Note: the PDK is modified. The flow below ran on IHP SG13G2 with a modified .lib file, in which the cells' delays, pin capacitances and power were randomly rescaled. The results are therefore not those of the original IHP SG13G2. The other PDK files (.lef, .gds, wire RC) are unchanged.

--- src/rtl/lim_digit_chain.sv ---
//-----------------------------------------------------------------------------
// lim_digit_chain
//
// Stopwatch time base: a chain of DIGITS cascaded modulo counters. Digit k
// counts modulo its own limit (slice k of LIMITS, digit 0 in the LSB slice),
// and a carry ripples combinationally so every digit updates on one edge.
// Supports up/down counting, whole-chain wrap or saturate, synchronous
// clear, a lap-capture register and a one-cycle chain-wrap pulse.
//
// Parameters:
//   DIGITS  number of cascaded digits (1..8)
//   W       bits per digit
//   LIMITS  packed DIGITS*W moduli; a slice of 0 encodes a modulus of 2^W
//   WRAP    1 = chain wraps at terminal value, 0 = chain saturates (done)
//
// Ports:
//   clk      in   system clock, rising edge
//   reset_n  in   asynchronous active-low reset
//   tick     in   single-cycle count strobe
//   en       in   count enable, qualifies tick
//   dir      in   0 = up, 1 = down, sampled with tick
//   clr      in   synchronous clear, wins over tick
//   lap      in   single-cycle capture strobe for lap_val
//   count    out  current digit values, digit k in slice k
//   lap_val  out  count value captured on the last lap strobe
//   co       out  one-cycle pulse after a chain wrap / saturation step
//   done     out  sticky saturation flag (WRAP=0 only)
//-----------------------------------------------------------------------------
`timescale 1ns / 1ps

module lim_digit_chain #(
  parameter int unsigned              DIGITS = 4,
  parameter int unsigned              W      = 4,
  parameter logic [DIGITS*W-1:0]      LIMITS = {4'd6, 4'd10, 4'd6, 4'd10},
  parameter bit                       WRAP   = 1'b1
) (
  input  logic                  clk,
  input  logic                  reset_n,
  input  logic                  tick,
  input  logic                  en,
  input  logic                  dir,
  input  logic                  clr,
  input  logic                  lap,
  output logic [DIGITS*W-1:0]   count,
  output logic [DIGITS*W-1:0]   lap_val,
  output logic                  co,
  output logic                  done
);

  localparam int unsigned CW = DIGITS * W;

  // Highest legal value of digit k. Subtracting in W bits makes a slice of
  // 0 (modulus 2^W, not representable in W bits) map to all ones.
  function automatic logic [W-1:0] lim_top(input int k);
    logic [W-1:0] lim;
    lim = LIMITS[k*W +: W];
    return lim - W'(1);
  endfunction

  // Next value of one digit when it is allowed to move. The terminal test
  // is done first, so the value never leaves 0..top and never overflows W.
  function automatic logic [W-1:0] digit_next(input logic [W-1:0] d,
                                              input logic [W-1:0] top,
                                              input logic         down,
                                              input logic         term);
    if (term) begin
      return down ? top : '0;
    end
    return down ? (d - W'(1)) : (d + W'(1));
  endfunction

  logic [CW-1:0]     count_q,   count_d;
  logic [CW-1:0]     lap_val_q, lap_val_d;
  logic              co_q,      co_d;
  logic              done_q,    done_d;

  logic [DIGITS-1:0] term;
  logic              chain_term;
  logic              step;
  logic              carry;

  // Per-digit terminal flags for the current direction.
  always_comb begin
    term = '0;
    for (int k = 0; k < DIGITS; k++) begin
      if (dir) begin
        term[k] = (count_q[k*W +: W] == '0);
      end else begin
        term[k] = (count_q[k*W +: W] == lim_top(k));
      end
    end
  end

  assign chain_term = &term;

  // A saturated chain (WRAP=0, done set) ignores ticks until cleared.
  assign step = tick & en & ~clr & ~(done_q & ~WRAP);

  always_comb begin
    count_d   = count_q;
    lap_val_d = lap_val_q;
    co_d      = 1'b0;
    done_d    = done_q;
    carry     = 1'b1;

    // Lap always sees the pre-update count, independent of en/done/clr.
    if (lap) begin
      lap_val_d = count_q;
    end

    if (clr) begin
      count_d = '0;
      done_d  = 1'b0;
    end else if (step) begin
      if (chain_term) begin
        co_d = 1'b1;
      end
      if (chain_term && !WRAP) begin
        // Saturate: hold count, latch done.
        done_d = 1'b1;
      end else begin
        // Digit k moves only when every lower digit is terminal.
        for (int k = 0; k < DIGITS; k++) begin
          if (carry) begin
            count_d[k*W +: W] = digit_next(count_q[k*W +: W], lim_top(k),
                                           dir, term[k]);
          end
          carry = carry & term[k];
        end
      end
    end
  end

  always_ff @(posedge clk or negedge reset_n) begin
    if (!reset_n) begin
      count_q   <= '0;
      lap_val_q <= '0;
      co_q      <= 1'b0;
      done_q    <= 1'b0;
    end else begin
      count_q   <= count_d;
      lap_val_q <= lap_val_d;
      co_q      <= co_d;
      done_q    <= done_d;
    end
  end

  assign count   = count_q;
  assign lap_val = lap_val_q;
  assign co      = co_q;
  assign done    = done_q;

endmodule
--- config.mk ---
export PLATFORM = ihp-sg13g2
export DESIGN_NAME = lim_digit_chain
export DESIGN_NICKNAME = d
export VERILOG_FILES = /design/src/rtl/lim_digit_chain.sv
export SDC_FILE = /design/constraint.sdc
export NUM_CORES = 1
export LEC_CHECK = 0
export ABC_AREA = 1
export ABC_CLOCK_PERIOD_IN_PS = 800
export BUFFER_PORTS_ARGS = -buffer_cell sg13g2_buf_4
export CAP_MARGIN = 0
export CORE_MARGIN = 25
export CORE_UTILIZATION = 40
export CTS_CLUSTER_DIAMETER = 80
export DETAILED_ROUTE_END_ITERATION = 10
export GPL_TIMING_DRIVEN = 0
export LIB_FILES = /design/modified/sg13g2_stdcell_typ_1p20V_25C.lib
export PLACE_DENSITY = 0.65
export SETUP_SLACK_MARGIN = 0.5
export SYNTH_ARGS = -nofsm -noshare
export SYNTH_HDL_FRONTEND = slang
export SYNTH_SLANG_ARGS = --single-unit
--- constraint.sdc ---
create_clock -name clk -period 0.8 [get_ports clk]
set_clock_uncertainty 0.05 [all_clocks]
set_input_delay 0.04 -clock clk [delete_from_list [all_inputs] [get_ports clk]]
set_output_delay 0.04 -clock clk [all_outputs]
set_load 0.1 [all_outputs]
--- ihp-sg13g2_excerpts/config.mk ---
# Excerpt of ihp-sg13g2/config.mk
# The design's config.mk overrides what is set with ?=.
export DONT_USE_CELLS += \
sg13g2_lgcp_1 \
sg13g2_sighold \
sg13g2_slgcp_1 \
sg13g2_dfrbp_2
export IO_PLACER_V ?= Metal2
export IO_PLACER_H ?= Metal3
export MIN_ROUTING_LAYER    ?= Metal2
export MAX_ROUTING_LAYER    ?= Metal5
--- ihp-sg13g2_excerpts/tech.lef ---
# Excerpt of ihp-sg13g2/lef/sg13g2_tech.lef
LAYER Metal2
  TYPE ROUTING ;
  DIRECTION VERTICAL ;
  PITCH 0.48 ;
  WIDTH 0.20 ;
END Metal2
LAYER Metal3
  TYPE ROUTING ;
  DIRECTION HORIZONTAL ;
  PITCH 0.42 ;
  WIDTH 0.20 ;
END Metal3
LAYER Metal4
  TYPE ROUTING ;
  DIRECTION VERTICAL ;
  PITCH 0.48 ;
  WIDTH 0.20 ;
END Metal4
LAYER Metal5
  TYPE ROUTING ;
  DIRECTION HORIZONTAL ;
  PITCH 0.42 ;
  WIDTH 0.20 ;
END Metal5
# Excerpt of ihp-sg13g2/lef/sg13g2_stdcell.lef
SITE CoreSite
  CLASS CORE ;
  SIZE 0.48 BY 3.78 ;
END CoreSite
--- ihp-sg13g2_excerpts/setRC.tcl ---
# Excerpt of ihp-sg13g2/setRC.tcl
# kohm/um and pF/um, for estimates until the routed wires are extracted.
set_layer_rc -layer Metal2 -resistance 2.53519E-03 -capacitance 1.69121E-04
set_layer_rc -layer Metal3 -resistance 1.54329E-03 -capacitance 1.82832E-04
set_layer_rc -layer Metal4 -resistance 6.31424E-04 -capacitance 1.66454E-04
set_layer_rc -layer Metal5 -resistance 6.84051E-04 -capacitance 8.57431E-05
set_wire_rc -signal -resistance 2.07259E-03 -capacitance 1.73072E-04
set_wire_rc -clock -resistance 2.48603E-03 -capacitance 1.44812E-04
--- ihp-sg13g2_excerpts/modified/cells.lib ---
/* modified .lib (not the original values) */
/* An excerpt, not the whole library; the values are the modified ones that the flow read. Cells:
   for some kinds of gate, the type with the most total area after synthesis (run 1). It also covers
   part of the worst setup path after layout (run 1). Some of that path's arcs have their delay
   table, with only the index points near the path's slews and loads. Of an arc's conditions, only
   those that set its delay on the path are kept. The other tables are samples, cut to their first
   index points. Everything else is left out. */
/* /design/modified/sg13g2_stdcell_typ_1p20V_25C.lib (modified) */
library (sg13g2_stdcell_typ_1p20V_25C) {
  delay_model : table_lookup;
  capacitive_load_unit (1,pf);
  leakage_power_unit : "1pW";
  time_unit : "1ns";
  voltage_unit : "1V";
  nom_voltage : 1.2;
  power_lut_template (POWER_7x7ds1) {
    variable_1 : input_transition_time;
    variable_2 : total_output_net_capacitance;
  }
  lu_table_template (TIMING_DELAY_7x7ds1) {
    variable_1 : input_net_transition;
    variable_2 : total_output_net_capacitance;
  }
  power_lut_template (passive_POWER_7x1ds1) {
    variable_1 : input_transition_time;
  }
  cell (sg13g2_a21oi_1) {
    area : 9.072;
    cell_leakage_power : 95.0159;
    pin (Y) {
      direction : "output";
      function : "!((A1*A2)+B1)";
      max_capacitance : 0.3;
      timing () {
        related_pin : "A1";
        timing_sense : negative_unate;
        timing_type : combinational;
        cell_rise (TIMING_DELAY_7x7ds1) {
          index_1 ("0.0186, 0.0966");
          index_2 ("0.001, 0.0234");
          values ( \
            "0.0314298, 0.119731", \
            "0.048674, 0.141479" \
          );
        }
      }
    }
    pin (A1) {
      direction : "input";
      capacitance : 0.00286322;
    }
    pin (A2) {
      direction : "input";
      capacitance : 0.00289702;
    }
    pin (B1) {
      direction : "input";
      capacitance : 0.00273438;
    }
  }
  cell (sg13g2_and2_1) {
    area : 9.072;
    cell_leakage_power : 64.6767;
    pin (X) {
      direction : "output";
      function : "(A*B)";
      max_capacitance : 0.3;
      timing () {
        related_pin : "A";
        timing_sense : positive_unate;
        timing_type : combinational;
        cell_rise (TIMING_DELAY_7x7ds1) {
          index_1 ("0.0186, 0.0966, 0.174");
          index_2 ("0.001, 0.0234");
          values ( \
            "0.0444193, 0.0905049", \
            "0.0659864, 0.112724", \
            "0.0801394, 0.127431" \
          );
        }
      }
    }
    pin (A) {
      direction : "input";
      capacitance : 0.00223745;
    }
    pin (B) {
      direction : "input";
      capacitance : 0.00223179;
    }
  }
  cell (sg13g2_buf_1) {
    area : 7.2576;
    pin (X) {
      direction : "output";
      function : "A";
      max_capacitance : 0.3;
      timing () {
        related_pin : "A";
        timing_sense : positive_unate;
        timing_type : combinational;
        cell_rise (TIMING_DELAY_7x7ds1) {
          index_1 ("0.0186, 0.0966");
          index_2 ("0.001, 0.0234");
          values ( \
            "0.0427428, 0.0991709", \
            "0.0713579, 0.128336" \
          );
        }
      }
    }
    pin (A) {
      direction : "input";
      capacitance : 0.00242183;
    }
  }
  cell (sg13g2_buf_16) {
    area : 45.36;
    cell_leakage_power : 1094.46;
    pin (X) {
      direction : "output";
      function : "A";
      max_capacitance : 4.8;
    }
    pin (A) {
      direction : "input";
      capacitance : 0.0182434;
    }
  }
  cell (sg13g2_dfrbpq_1) {
    area : 48.9888;
    cell_leakage_power : 265.468;
    pin (Q) {
      direction : "output";
      function : "IQ";
      max_capacitance : 0.3;
    }
    pin (CLK) {
      direction : "input";
      capacitance : 0.0026312;
      internal_power () {
        rise_power (passive_POWER_7x1ds1) {
          index_1 ("0.0186, 0.0966");
          values ( \
            "0.0159074, 0.0153511" \
          );
        }
      }
    }
    pin (D) {
      direction : "input";
      capacitance : 0.00134864;
    }
    pin (RESET_B) {
      direction : "input";
      capacitance : 0.00483233;
    }
    ff (IQ,IQN) {
      clear : "RESET_B'";
      clocked_on : "CLK";
      next_state : "D";
    }
  }
  cell (sg13g2_dfrbpq_2) {
    area : 50.8032;
    pin (Q) {
      direction : "output";
      function : "IQ";
      max_capacitance : 0.6;
      timing () {
        related_pin : "CLK";
        timing_sense : non_unate;
        timing_type : rising_edge;
        cell_rise (TIMING_DELAY_7x7ds1) {
          index_1 ("0.0186, 0.0966");
          index_2 ("0.001, 0.0468");
          values ( \
            "0.159105, 0.227283", \
            "0.194777, 0.262946" \
          );
        }
      }
    }
    pin (CLK) {
      direction : "input";
      capacitance : 0.00264011;
    }
    pin (D) {
      direction : "input";
      capacitance : 0.00135212;
    }
    pin (RESET_B) {
      direction : "input";
      capacitance : 0.00487418;
    }
    ff (IQ,IQN) {
      clear : "RESET_B'";
      clocked_on : "CLK";
      next_state : "D";
    }
  }
  cell (sg13g2_inv_1) {
    area : 5.4432;
    cell_leakage_power : 53.5527;
    pin (Y) {
      direction : "output";
      function : "!(A)";
      max_capacitance : 0.3;
      timing () {
        related_pin : "A";
        timing_sense : negative_unate;
        timing_type : combinational;
        cell_rise (TIMING_DELAY_7x7ds1) {
          index_1 ("0.0186, 0.0966, 0.174");
          index_2 ("0.001, 0.0234");
          values ( \
            "0.0119275, 0.0492402", \
            "0.0231034, 0.0738798", \
            "0.0286864, 0.0933974" \
          );
        }
      }
      internal_power () {
        related_pin : "A";
        rise_power (POWER_7x7ds1) {
          index_1 ("0.0186, 0.0966");
          index_2 ("0.001, 0.0234, 0.039");
          values ( \
            "0.00296082, 0.00380743, 0.00379579", \
            "0.00295994, 0.00333616, 0.00348564" \
          );
        }
      }
    }
    pin (A) {
      direction : "input";
      capacitance : 0.00332624;
    }
  }
  cell (sg13g2_mux2_1) {
    area : 18.144;
    cell_leakage_power : 199.535;
    pin (X) {
      direction : "output";
      function : "(!S*A0)+(S*A1)";
      max_capacitance : 0.3;
      timing () {
        related_pin : "A0";
        timing_sense : positive_unate;
        timing_type : combinational;
        cell_rise (TIMING_DELAY_7x7ds1) {
          index_1 ("0.0186, 0.0966, 0.174");
          index_2 ("0.001, 0.0234, 0.039");
          values ( \
            "0.068431, 0.1296, 0.168049", \
            "0.0991918, 0.160649, 0.199182", \
            "0.120124, 0.182355, 0.221012" \
          );
        }
      }
    }
    pin (A0) {
      direction : "input";
      capacitance : 0.00283616;
    }
    pin (A1) {
      direction : "input";
      capacitance : 0.0029423;
    }
    pin (S) {
      direction : "input";
      capacitance : 0.00515132;
    }
  }
  cell (sg13g2_nand2_1) {
    area : 7.2576;
    cell_leakage_power : 43.0602;
    pin (Y) {
      direction : "output";
      function : "!(A*B)";
      max_capacitance : 0.3;
      timing () {
        related_pin : "A";
        timing_sense : negative_unate;
        timing_type : combinational;
        cell_rise (TIMING_DELAY_7x7ds1) {
          index_1 ("0.0186, 0.0966");
          index_2 ("0.001, 0.0234, 0.039");
          values ( \
            "0.0118134, 0.0451674, 0.0676499", \
            "0.0227269, 0.0673468, 0.0906313" \
          );
        }
      }
      internal_power () {
        related_pin : "B";
        rise_power (POWER_7x7ds1) {
          index_1 ("0.0186, 0.0966, 0.174");
          index_2 ("0.001, 0.0234, 0.039");
          values ( \
            "0.00243605, 0.0026203, 0.00258948", \
            "0.00224554, 0.0024503, 0.00245679", \
            "0.00239083, 0.00237329, 0.00241963" \
          );
        }
      }
    }
    pin (A) {
      direction : "input";
      capacitance : 0.00314566;
    }
    pin (B) {
      direction : "input";
      capacitance : 0.00324615;
    }
  }
  cell (sg13g2_nand2b_1) {
    area : 9.072;
    pin (Y) {
      direction : "output";
      function : "!(!A_N*B)";
      max_capacitance : 0.3;
      timing () {
        related_pin : "B";
        timing_sense : negative_unate;
        timing_type : combinational;
        cell_rise (TIMING_DELAY_7x7ds1) {
          index_1 ("0.0186, 0.0966");
          index_2 ("0.001, 0.0234");
          values ( \
            "0.0136015, 0.0470533", \
            "0.0272164, 0.0695906" \
          );
        }
        cell_fall (TIMING_DELAY_7x7ds1) {
          index_1 ("0.0186, 0.0966");
          index_2 ("0.001, 0.0234, 0.039");
          values ( \
            "0.0196848, 0.0689031, 0.10216", \
            "0.0318079, 0.0873423, 0.12108" \
          );
        }
      }
    }
    pin (A_N) {
      direction : "input";
      capacitance : 0.00244398;
    }
    pin (B) {
      direction : "input";
      capacitance : 0.00329765;
    }
  }
  cell (sg13g2_nor2_1) {
    area : 7.2576;
    cell_leakage_power : 44.7787;
    pin (Y) {
      direction : "output";
      function : "!(A+B)";
      max_capacitance : 0.3;
      timing () {
        related_pin : "A";
        timing_sense : negative_unate;
        timing_type : combinational;
        cell_rise (TIMING_DELAY_7x7ds1) {
          index_1 ("0.0186, 0.0966, 0.174");
          index_2 ("0.001, 0.0234, 0.039");
          values ( \
            "0.0327194, 0.134875, 0.204903", \
            "0.0511763, 0.159151, 0.229414", \
            "0.061205, 0.180333, 0.251492" \
          );
        }
      }
    }
    pin (A) {
      direction : "input";
      capacitance : 0.00334475;
    }
    pin (B) {
      direction : "input";
      capacitance : 0.00321097;
    }
  }
  cell (sg13g2_o21ai_1) {
    area : 9.072;
    cell_leakage_power : 65.8528;
    pin (Y) {
      direction : "output";
      function : "!((A1+A2)*B1)";
      max_capacitance : 0.3;
      timing () {
        related_pin : "A1";
        timing_sense : negative_unate;
        timing_type : combinational;
        cell_rise (TIMING_DELAY_7x7ds1) {
          index_1 ("0.0186, 0.0966, 0.174");
          index_2 ("0.001, 0.0234");
          values ( \
            "0.0414417, 0.138649", \
            "0.0591159, 0.15874", \
            "0.0706081, 0.175934" \
          );
        }
      }
    }
    pin (A1) {
      direction : "input";
      capacitance : 0.00451788;
    }
    pin (A2) {
      direction : "input";
      capacitance : 0.0044764;
    }
    pin (B1) {
      direction : "input";
      capacitance : 0.0043009;
    }
  }
  cell (sg13g2_tielo) {
    area : 7.2576;
    cell_leakage_power : 32.9734;
    pin (L_LO) {
      direction : "output";
      function : "0";
    }
  }
  cell (sg13g2_xor2_1) {
    area : 14.5152;
    cell_leakage_power : 146.005;
    pin (X) {
      direction : "output";
      function : "(A^B)";
      max_capacitance : 0.3;
      timing () {
        related_pin : "B";
        timing_sense : positive_unate;
        timing_type : combinational;
        when : "!A";
        cell_rise (TIMING_DELAY_7x7ds1) {
          index_1 ("0.0186, 0.0966, 0.174");
          index_2 ("0.001, 0.0234");
          values ( \
            "0.0411723, 0.111841", \
            "0.0583968, 0.13026", \
            "0.0701074, 0.142012" \
          );
        }
      }
    }
    pin (A) {
      direction : "input";
      capacitance : 0.00649216;
    }
    pin (B) {
      direction : "input";
      capacitance : 0.00580324;
    }
  }
}
The following results are with the modified .lib, not the original.
# --- Word-level counts from Yosys, hierarchy flattened ---
# Cells that the tools add are included.
classes:
  add_sub_neg: 8
  eq_ne: 4
  mux: 41
  bitwise: 5
  reduce_logical: 12
op_table:
  columns: ["cell", "count"]
  rows:
  - ["$mux 4", 16]
  - ["$mux 16", 2]
  - ["$mux 1", 22]
  - ["$add 4x1->4 const B", 4]
  - ["$logic_not 4->1", 4]
  - ["$sub 4x1->4 const B", 4]
  - ["$eq 4x3->1 const B", 2]
  - ["$eq 4x4->1 const B", 2]
  - ["$reduce_bool 2->1", 4]
  - ["$reduce_and 2->1", 3]
  - ["$and 1x1->1", 4]
  - ["$reduce_and 4->1", 1]
  - ["$mux 3", 1]
  - ["$not 1->1", 1]
word_totals:
  regBits: 33
  inputBits: 7
  out_inout_bits: 34
  word_cells: 76

# --- Depth between registers and ports, before layout ---
# Gate-level depths: netlist (run 1).
depth:
  ltp_word: 11
  ltp_mapped: 10
  mapped_depth_nobuf: 10

# --- Worst setup path before layout (run 1) ---
# Ideal clock, no wire load.
synth_path:
  path_kind: "register -> register"
  start: "reg count_q[0] (netlist: count[0])"
  end: "reg count_q[12] (netlist: count[12])"
  setup_ns: 0.108
  t_arrival_ns: 0.846
  t_required_ns: 0.642
  path_slack_ns: -0.204
  path_stages_with_launch: 9
  n_path_buf: 0
  synth_period_minus_slack_ns: 1.004
  path_cell_list: "dfrbpq_1 inv_1 nand2_1 nand3_1 nand2_1 nand4_1 inv_2 nand2_1 nand2_1"
synth_between:
  elab_chain_len: 6
  word_cells_on_any_way: 7
  cone_classes: "1 x eq/ne; 1 x mux; 2 x bitwise; 3 x reduce/logical"
synth_lines:
  columns: ["item", "line_no", "text"]
  rows:
  - ["start, declared", "72", "logic [CW-1:0] count_q, count_d;"]
  - ["start signal, assigned", "141", "count_q <= count_d;"]
  - ["$eq 4x4->1 / $logic_not 4->1 (equally long branches)", "89, 87", null]
  - ["$mux 1 *", "86", "if (dir) begin"]
  - ["$and 1x1->1 * (2 in series)", "128", "carry = carry & term[k];"]
  - ["$reduce_bool 2->1 (no line) *", null, null]
  - ["$reduce_and 2->1 (no line) *", null, null]
# Every way passes the cells marked *; elsewhere a longest branch is shown, timed or not.
# A chain may end at the register's enable or synchronous reset.

# --- Worst setup path after layout (run 1) ---
layout_path:
  start: "reg count_q[1] (netlist: count[1])"
  end: "reg count_q[3] (netlist: count[3])"
layout_between:
  elab_chain_len: 8
  word_cells_on_any_way: 12
  cone_classes: "2 x add/sub; 1 x eq/ne; 8 x mux; 1 x reduce/logical"
layout_lines:
  columns: ["item", "line_no", "text"]
  rows:
  - ["$eq 4x4->1 / $logic_not 4->1 (equally long branches)", "89, 87", null]
  - ["$mux 1", "86", null]
  - ["$mux 1", "66", "if (term) begin"]
  - ["$mux 1", "114", "end else if (step) begin"]
  - ["$mux 1", "111", "if (clr) begin"]
  - ["$mux 4 *", "69", "return down ? (d - W'(1)) : (d + W'(1));"]
  - ["$mux 16 *", "114", null]
  - ["$mux 16 *", "111", null]
# Every way passes the cells marked *; elsewhere a longest branch is shown, timed or not. The select of a mux whose other input is x is not followed.

# --- Cells and area after synthesis (run 1), for the excerpt's cell types ---
synth_cell_usage:
  columns: ["cell", "count", "total_area_um2"]
  rows:
  - ["dfrbpq_1", 33, 1616.6]
  - ["nand2_1", 70, 508.0]
  - ["inv_1", 26, 141.5]
  - ["o21ai_1", 14, 127.0]
  - ["nor2_1", 17, 123.4]
  - ["xor2_1", 8, 116.1]
  - ["mux2_1", 6, 108.9]
  - ["a21oi_1", 11, 99.8]
  - ["nand2b_1", 9, 81.6]
  - ["buf_16", 1, 45.4]
  - ["buf_1", 3, 21.8]
  - ["and2_1", 1, 9.1]
  - ["tielo", 1, 7.3]
  - ["other types (11)", 40, 428.2]
  - ["all cells", 240, 3434.7]

# --- Cell delays on the worst setup path of the routed design (run 1) ---
# Loads are pin plus wire capacitance. Wire resistance can move a delay away from a plain table lookup.
layout_path_start:
  path_kind: "register -> register"
  launch_clk_at_ns: 0.1907
layout_path_arcs:
  columns: ["cell", "arc", "edge_in_out", "input_wire_delay_ns", "input_transition_ns", "load_pF", "arc_delay_ns", "out_arrival_ns"]
  rows:
  - ["dfrbpq_2", "CLK to Q", "rise to rise", 0.0000, 0.0340, 0.0286, 0.2068, 0.3975]
  - ["buf_1", "A to X", "rise to rise", 0.0006, 0.0657, 0.0073, 0.0760, 0.4741]
  - ["xor2_1", "B to X", "rise to rise", 0.0001, 0.0344, 0.0121, 0.0797, 0.5538]
  - ["nand2_1", "A to Y", "rise to fall", 0.0001, 0.0686, 0.0094, 0.0439, 0.5978]
  - ["inv_1", "A to Y", "fall to rise", 0.0000, 0.0366, 0.0121, 0.0345, 0.6324]
  - ["nand2b_1", "B to Y", "rise to fall", 0.0001, 0.0338, 0.0085, 0.0388, 0.6713]
  - ["nand2_1", "A to Y", "fall to rise", 0.0001, 0.0321, 0.0094, 0.0269, 0.6983]
  - ["xor2_1", "B to X", "rise to rise", 0.0001, 0.0273, 0.0051, 0.0559, 0.7544]
  - ["nand2_1", "A to Y", "rise to fall", 0.0001, 0.0376, 0.0076, 0.0336, 0.7881]
  - ["nand2b_1", "B to Y", "fall to rise", 0.0001, 0.0291, 0.0040, 0.0201, 0.8082]
layout_path_end:
  t_arrival_ns: 0.8083
  t_required_ns: 0.8393
  path_slack_ns: 0.0310

The following results are with the modified .lib, not the original.
==> out/metrics.csv, run 1 <==
metric;value;unit
crit_slowest_cell;dfrbpq_2;
cts_buffer_depth;2;
core-area;8360;um^2
synth_xor_area_share;6.34;%
mappedNetlistNets;247;
drt_iter0_markers;154;
synth_cell_type_count;24;
grt_max_degree;9;
rsz0062_at_grt;true;
clk_latency;0.19;ns
drt_pass1_iterations;4;
fin_util;72.0;%
drt.antenna.violating_nets;0;
critPathKind;reg2reg;
r2r_slack;0.03;ns
wl_per_cell;23.4;um
start_util;41.1;%
drc;0;
mostFrequentLayoutCell;nand2_1;
tightest_slew;0.177;ns
fmax;1.30;GHz
endpoint;count[3];
power_leakage;145;nW
violations;hold timing;
mappedNetlistArea;3430;um^2
cp-end-kind;flip-flop;
pre_cts_ws;-0.355;ns
slew_headroom;92.9;%
num_io_pins;41;
drive_gt1_share;46.7;%
syn_inst;240;
synth_comb_area_leader;simple AND/OR/NAND/NOR gates;
dpl.hpwl;5700;um
cpPeakStageDelay;0.21;ns
cp.arrival;0.81;ns
cts_buffers;9;
die-area;20400;um^2
synth_compound_area_share;6.60;%
total_power;0.0114;W
gp_congestion;0.518;
fin_crit_sh;96.1;%
hp-class;in2reg;
clock_sinks;33;
crit_required;0.84;ns
yosys.area_share.simple;28.6;%
setup_viol;0;
diodes;0;
seq_area;1680;um^2
crit_start;count[1];
grt_use_total;6.19;%
dp.cells;288;
final_hold_viol_count;3;
cts_max_level;3;
final_cell_mix;58 x nand2_1, 49 x buf_8, 47 x buf_1;
port_buffers;38;
multi_input_area;1650;um^2
ir_worst_vdd;21.1;mV
dieWidth;143;um
reg2reg_from;count[1];
post_layout_nonfiller_instances;383;
antenna_found_initial;0;
wirelength;8970;um
grt_pass1_wl;13500;um
tns;0;ns
cap_viol_max_count;0;
drv_fanout;0;
nets;385;
hold_ws;-0.0533;ns
nWellTaps;0;
grt_pass1_vias;2004;
ys.warnings.count;1;
cts_root_buf;buf_4;
grt_overflow;0;
viasPerCell;5.35;
drv_slew;0;
synth-seq-cells;33;
power_per_cell_area;1890;nW/um^2
area_growth;75.3;%
cp-start-kind;flip-flop;
path_cells;buf_1 -> xor2_1 -> nand2_1 -> inv_1 -> nand2b_1 -> nand2_1 -> xor2_1 -> nand2_1 -> nand2b_1;
fill_cells;350;
clk_pin_slew_worst_paths;0.04;ns
cts_tree;built;
synth_area_per_cell;14.3;um^2
fin_crit;0.769;ns
die_h;143;um
status;finished with violations;
synthMuxAreaShare;3.17;%
rows;24;
worstRegToRegCells;9;
r2r_end;count[3];
layout_setup_ws;0.0310;ns
crit_top_cell;nand2_1;
vias;2049;
cp_max_fo;4;
seq_area_frac_synth;47.1;%
==> sequential cells by signal (all words and copies together), names as in the netlist <==
register / cells
co: 1
lap_val: 16
count: 16
==> how the worst min path moves through the flow <==
stage | start | to | slack (ns) | cells past startpoint
finish | clr | count[12] | -0.05 | 4
floorplan | clr | count[12] | 0.07 | 3
global placement | clr | count[12] | 0.14 | 4
global route | clr | count[12] | -0.07 | 4
detailed placement | clr | count[12] | 0.15 | 4
CTS | clr | count[12] | -0.06 | 4
==> per-layer routing <==
metal	routed length, um	track usage [%]	up-vias
Metal1	-	-	1071
Metal2	4970	16.3	903
Metal3	3650	9.07	75
Metal4	354	0.232	0
Metal5	0	0	-
==> through the flow <==
| step | cell area, um^2 | hold WS, ns |
|---|---|---|
| detailed placement | 4170 | 0.146 |
| CTS | 5650 | -0.0635 |
| finish | 6020 | -0.0533 |
| global route | 6020 | -0.0672 |
| global placement | 4100 | 0.140 |
| floorplan | 3540 | 0.0712 |
==> area by class of cell <==
| type | count | share of cell area, % |
|---|---|---|
| buffer | 6 | 1.66 |
| multi-input combinational | 170 | 27.4 |
| timing repair buffer | 127 | 36.1 |
| sequential | 33 | 27.8 |
| tie | 1 | 0.121 |
| clock buffer | 16 | 3.22 |
| inverter | 30 | 3.62 |
==> critical path: cells and delay by family (launching register included) <==
family | cells | cell delay [ns]
xor+xnor | 2 | 0.14
simple gates | 5 | 0.16
buf+inv | 2 | 0.11
flops | 1 | 0.21
==> what timing repair did <==
item / CTS / global route
gates resized for setup: 99 / 38
endpoints found under the hold margin: 3 / 3
cloned: 0 / 0
setup buffers: 66 / 13
endpoints found under the setup margin: 96 / 66
pin swaps: 10 / 4
==> synthesized netlist by cell type (all sizes together) <==
cell type | n | share of area (%)
nand2 | 71 | 15
dfrbpq | 33 | 47
inv | 30 | 5.1
nand3 | 20 | 5.3
nor2 | 18 | 3.9
o21ai | 14 | 3.7
a21oi | 11 | 2.9
nand2b | 9 | 2.4
xor2 | 8 | 3.4
xnor2 | 7 | 3.0
buf | 6 | 2.9
mux2 | 6 | 3.2
nand3b | 2 | 0.74
nand4 | 2 | 0.63
and2 | 1 | 0.26
nor4 | 1 | 0.32
tielo | 1 | 0.21
==> cells by family after synthesis <==
group / after synthesis
other: 1
xor gates and xnor gates: 15
DFF: 33
and+or+nand+nor: 124
AOI/OAI and AO/OA: 25
buffers and inverters: 36
muxes: 6
==> power by group <==
group	internal [W]	total [W]	switching [W]
logic	0.00309	0.00565	0.00256
registers	0.00414	0.00446	0.000322
clock network	0.000845	0.00129	0.000441
total	0.00808	0.0114	0.00332
(Power assumes the default switching activity.)
==> inputs of run 2 (changes only) <==
--- a/config.mk
+++ b/config.mk
@@ -11,10 +11,10 @@
 export CAP_MARGIN = 0
 export CORE_MARGIN = 25
-export CORE_UTILIZATION = 40
+export CORE_UTILIZATION = 50
 export CTS_CLUSTER_DIAMETER = 80
 export DETAILED_ROUTE_END_ITERATION = 10
 export GPL_TIMING_DRIVEN = 0
 export LIB_FILES = /design/modified/sg13g2_stdcell_typ_1p20V_25C.lib
-export PLACE_DENSITY = 0.65
+export PLACE_DENSITY = 0.78
 export SETUP_SLACK_MARGIN = 0.5
 export SYNTH_ARGS = -nofsm -noshare
--- a/constraint.sdc
+++ b/constraint.sdc
@@ -3,3 +3,3 @@
 set_input_delay 0.04 -clock clk [delete_from_list [all_inputs] [get_ports clk]]
 set_output_delay 0.04 -clock clk [all_outputs]
-set_load 0.1 [all_outputs]
+set_load 0.05 [all_outputs]
The following results are with the modified .lib, not the original.
==> out/metrics.csv, run 2 (same netlist as run 1, synthesis figures left out) <==
metric;value;unit;change
status;finished with violations;;unchanged
violations;hold timing, setup timing;;was hold timing
drive_gt1_share;50.4;%;was 46.7%
grt_max_degree;9;;unchanged
power_leakage;86.1;nW;was 145 nW
cts_buffers;9;;unchanged
drv_fanout;0;;unchanged
total_power;0.0107;W;was 0.0114 W
final_hold_viol_count;1;;was 3
cts_root_buf;buf_4;;unchanged
cts_tree;built;;unchanged
start_util;52.7;%;was 41.1%
fin_crit;0.814;ns;was 0.769 ns
critPathKind;reg2reg;;unchanged
pre_cts_ws;-0.336;ns;was -0.355 ns
final_cell_mix;58 x nand2_1, 47 x buf_8, 37 x buf_1;;was 58 x nand2_1, 49 x buf_8, 47 x buf_1
path_cells;buf_2 -> xor2_1 -> nand2_2 -> inv_2 -> nand2b_1 -> nand2_2 -> xor2_1 -> nand2_1 -> nand2b_1;;was buf_1 -> xor2_1 -> nand2_1 -> inv_1 -> nand2b_1 -> nand2_1 -> xor2_1 -> nand2_1 -> nand2b_1
tns;-0.0143;ns;was 0 ns
drt_iter0_markers;216;;was 154
grt_pass1_vias;2050;;was 2,004
clk_pin_slew_worst_paths;0.04;ns;about the same
gp_congestion;0.484;;was 0.518
post_layout_nonfiller_instances;373;;was 383
dieWidth;133;um;was 143 um
rows;21;;was 24
antenna_found_initial;0;;unchanged
cpPeakStageDelay;0.21;ns;about the same
viasPerCell;6.49;;was 5.35
slew_headroom;92.0;%;was 92.9%
drv_slew;0;;unchanged
dpl.hpwl;5470;um;was 5700 um
drt_pass1_iterations;4;;unchanged
cts_buffer_depth;2;;unchanged
core-area;6520;um^2;was 8360 um^2
wl_per_cell;32.8;um;was 23.4 um
path_buf_inv;2;;unchanged
tightest_slew;0.201;ns;was 0.177 ns
cts_max_level;3;;unchanged
hp-class;in2reg;;unchanged
seq_area;1680;um^2;unchanged
clock_sinks;33;;unchanged
num_io_pins;41;;unchanged
wirelength;12200;um;was 8970 um
nets;375;;was 385
mostFrequentLayoutCell;nand2_1;;unchanged
power_per_cell_area;1810;nW/um^2;was 1890 nW/um^2
cap_viol_max_count;0;;unchanged
nWellTaps;0;;unchanged
setup_viol;1;;was 0
grt_pass1_wl;14200;um;was 13,500 um
multi_input_area;1690;um^2;was 1650 um^2
crit_slowest_cell;dfrbpq_2;;unchanged
fin_crit_sh;102;%;was 96.1%
fmax;1.23;GHz;was 1.30 GHz
fin_area;5920;um^2;was 6020 um^2
cp_max_fo;3;;was 4
layout_setup_ws;-0.0143;ns;was 0.0310 ns
place_area;4230;um^2;was 4170 um^2
diodes;0;;unchanged
clk_latency;0.20;ns;was 0.19 ns
fill_cells;152;;was 350
cp-end-kind;flip-flop;;unchanged
drt.antenna.violating_nets;0;;unchanged
path_delay_family;flip-flops;;unchanged
cp.arrival;0.86;ns;was 0.81 ns
grt_overflow;0;;unchanged
crit_required;0.84;ns;about the same
drc;0;;unchanged
area_growth;72.3;%;was 75.3%
hold_ws;-0.0425;ns;was -0.0533 ns
rsz0062_at_grt;true;;unchanged
die-area;17700;um^2;was 20,400 um^2
die_h;133;um;was 143 um
grt_use_total;7.43;%;was 6.19%
cp-start-kind;flip-flop;;unchanged
port_buffers;38;;unchanged
vias;2419;;was 2,049
ir_worst_vdd;34.2;mV;was 21.1 mV
dp.cells;288;;unchanged
-- run 2: changes by cell type in the layout (fill, tap and decap cells not counted), sizes merged --
cell / change
buf: -10
-- run 2: worst reg2reg max path: cells and delay by family (launching register included) --
kind,cells,stage delay (ns)
AND/OR/NAND/NOR,5,0.17
flip-flops,1,0.21
XOR/XNOR,2,0.17
buffers and inverters,2,0.10
-- run 2: worst paths after layout --
check	endpoint	start	depth (start not counted)	slack, ns
max in group asynchronous	count[11]	reset_n	4	0.50
hold reg to reg	lap_val[7]	count[7]	2	0.23
hold / removal	count[12]	clr	4	-0.04
min in group asynchronous	lap_val[10]	reset_n	2	0.01
setup reg to reg	count[3]	count[1]	9	-0.01
setup / recovery	count[3]	count[1]	9	-0.01
-- run 2: final cells by class --
class	instances	share of cell area, %
timing repair buffer	117	33.9
multi-input combinational	170	28.5
sequential	33	28.3
inverter	30	3.56
clock buffer	16	3.28
buffer	6	2.33
tie	1	0.123
-- run 2: metrics by stage --
stage | util, % | hold slack (ns)
final | 90.8 | -0.0425
after global routing | 90.8 | -0.0526
after CTS | 85.2 | -0.0473
after global placement | 63.9 | 0.139
after detailed placement | 65.0 | 0.153
after floorplan | - | 0.0712
-- run 2: layer usage --
metal | track usage (%) | vias to the layer above | wire length [um]
Metal4 | 0.131 | 6 | 1500
Metal2 | 21.5 | 1135 | 6180
Metal1 | - | 1047 | -
Metal3 | 9.53 | 231 | 4510
Metal5 | 0 | - | 42
-- run 2: power by group --
group          total [W]  internal, W  switching (W)
clock network    0.00132     0.000846       0.000469
registers        0.00449      0.00414       0.000349
logic            0.00492      0.00289        0.00202
total             0.0107      0.00788        0.00284
-- run 2: what timing repair did --
action,CTS,global route
endpoints found under the setup margin,96,66
resized for setup,98,32
pin swaps,10,9
setup buffers,52,17
endpoints found under the hold margin,3,3
==> inputs of run 3 (changes only) <==
RECOVER_POWER = 100   (was default)
The following results are with the modified .lib, not the original.
==> out/metrics.csv, run 3 (same netlist as run 1, synthesis figures left out) <==
metric;value;unit;change
status;finished with violations;;unchanged
violations;hold timing, setup timing;;unchanged
vias;2405;;was 2,419
grt_overflow;0;;unchanged
p_int;0.00783;W;was 0.00788 W
combPwrFrac;45.7;%;was 45.9%
cap_viol_max_count;0;;unchanged
clk_pin_slew_worst_paths;0.04;ns;about the same
die_h;133;um;unchanged
p_clk_share;12.3;%;about the same
seqPwrFrac;41.9;%;about the same
cp-start-kind;flip-flop;;unchanged
min_from;clr;;unchanged
crit_required;0.84;ns;about the same
dieWidth;133;um;unchanged
power_per_cell_area;1830;nW/um^2;was 1810 nW/um^2
holdPathStages;4;;unchanged
grt_max_degree;9;;unchanged
cts_tree;built;;unchanged
r2r_end;count[3];;unchanged
wl_per_cell;32.8;um;about the same
cpPeakStageDelay;0.21;ns;about the same
post_layout_nonfiller_instances;373;;unchanged
path_delay_family;flip-flops;;unchanged
cp-end-kind;flip-flop;;unchanged
grt_use_total;7.43;%;unchanged
drt_pass1_iterations;4;;unchanged
cts_root_buf;buf_4;;unchanged
setup_viol;1;;unchanged
final_cell_mix;58 x nand2_1, 44 x buf_8, 40 x buf_1;;was 58 x nand2_1, 47 x buf_8, 37 x buf_1
fin_area;5820;um^2;was 5920 um^2
fin_crit_sh;102;%;about the same
crit_start;count[1];;unchanged
die-area;17700;um^2;unchanged
topRoutingLayerUsed;Metal4;;was Metal5
wirelength;12200;um;about the same
hold_end;count[12];;unchanged
diodes;0;;unchanged
fin_crit;0.815;ns;was 0.814 ns
drt_iter0_markers;248;;was 216
critPathKind;reg2reg;;unchanged
fin_util;89.3;%;was 90.8%
drc;0;;unchanged
ir_worst_vdd;34.0;mV;was 34.2 mV
clk_latency;0.20;ns;about the same
cp_max_fo;3;;unchanged
area_growth;69.5;%;was 72.3%
cts_buffers;9;;unchanged
cts_buffer_depth;2;;unchanged
worstRegToRegCells;9;;unchanged
layout_setup_ws;-0.0147;ns;was -0.0143 ns
clock_sinks;33;;unchanged
nWellTaps;0;;unchanged
antenna_found_initial;0;;unchanged
grt_pass1_wl;14200;um;unchanged
r2r_slack;-0.01;ns;about the same
hold_ws;-0.0412;ns;was -0.0425 ns
drive_gt1_share;47.7;%;was 50.4%
switching_share;26.6;%;was 26.5%
cp.arrival;0.85;ns;was 0.86 ns
viasPerCell;6.45;;was 6.49
final_hold_viol_count;1;;unchanged
gp_congestion;0.484;;unchanged
tightest_slew;0.228;ns;was 0.201 ns
start_util;52.7;%;unchanged
drv_slew;0;;unchanged
routed-wl-metal4;1650;um;was 1500 um
dpl.hpwl;5470;um;unchanged
port_buffers;38;;unchanged
path_cells;buf_2 -> xor2_1 -> nand2_2 -> inv_2 -> nand2b_1 -> nand2_2 -> xor2_1 -> nand2_1 -> nand2b_1;;unchanged
path_buf_inv;2;;unchanged
net-switching-power;0.00283;W;was 0.00284 W
drv_fanout;0;;unchanged
rows;21;;unchanged
route.layer.metal2.wl;6030;um;was 6180 um
slew_headroom;90.9;%;was 92.0%
tns;-0.0147;ns;was -0.0143 ns
power_leakage;86.3;nW;was 86.1 nW
grt_pass1_vias;2050;;unchanged
nets;375;;unchanged
crit_slowest_cell;dfrbpq_2;;unchanged
place_area;4230;um^2;unchanged
core-area;6520;um^2;unchanged
reg2reg_from;count[1];;unchanged
mostFrequentLayoutCell;nand2_1;;unchanged
rsz0062_at_grt;true;;unchanged
hp-class;in2reg;;unchanged
fmax;1.23;GHz;about the same
wl_metal3;4570;um;was 4510 um
num_io_pins;41;;unchanged
drt.antenna.violating_nets;0;;unchanged
dp.cells;288;;unchanged
cts_max_level;3;;unchanged
## run 3: changes by cell type in the layout (fill, tap and decap cells not counted)
cell and delta:
dfrbpq_1 +5, dfrbpq_2 -5, buf_1 +3, buf_8 -3, buf_16 -1, buf_2 +1, buf_4 -1, dlygate4sd2_1 +1
nor2_1 +1, nor2_2 -1
## run 3: layer usage
| metal | global-route usage (%) | up-vias |
|---|---|---|
| Metal1 | - | 1046 |
| Metal4 | 0.131 | 0 |
| Metal3 | 9.53 | 239 |
| Metal5 | 0 | - |
| Metal2 | 21.5 | 1120 |
## run 3: timing repair
item / CTS / global route
hold endpoints to repair: 3 / 3
setup endpoints to repair: 96 / 66
setup buffers: 52 / 17
gates resized for setup: 98 / 32
pin swaps: 10 / 9
## run 3: stage by stage
stage	setup slack, ns	total power [W]
final	-0.0147	0.0107
after global routing	-0.0407	0.0110
after CTS	0.0955	0.00986
after detailed placement	-0.336	0.00720
after global placement	0.00616	0.00714
after floorplan	0.0475	0.00622
## run 3: worst reg2reg max path, delay by kind of cell, from the launching register on
family        cells  stage delay (ns)
simple gates      5             0.17
flops             1             0.21
buf+inv           2             0.10
xor+xnor          2             0.17
## run 3: area by class of cell
type,count,area (um^2)
tie,1,7.26
buffer,6,138
fill,166,695
sequential,33,1670
clock buffer,16,194
inverter,30,210
multi-input combinational,170,1680
timing repair buffer,117,1920
## run 3: how the worst max path moves through the flow
stage	slack, ns	endpoint	cells past startpoint
6_report	-0.01	count[3]	9
2_1_floorplan	0.05	count[12]	7
3_5_place_dp	-0.34	count[10]	11
3_3_place_gp	0.006	count[15]	7
5_1_grt	-0.04	count[6]	6
4_1_cts	0.1	count[6]	7
## run 3: power groups by stage
stage | registers [W] | logic, W | clock network, W
after floorplan | 0.00509 | 0.00112 | 0
after global placement | 0.00447 | 0.00267 | 0
after detailed placement | 0.00449 | 0.00271 | 0
after CTS | 0.00444 | 0.00415 | 0.00126
after global routing | 0.00450 | 0.00507 | 0.00140
final | 0.00447 | 0.00488 | 0.00131
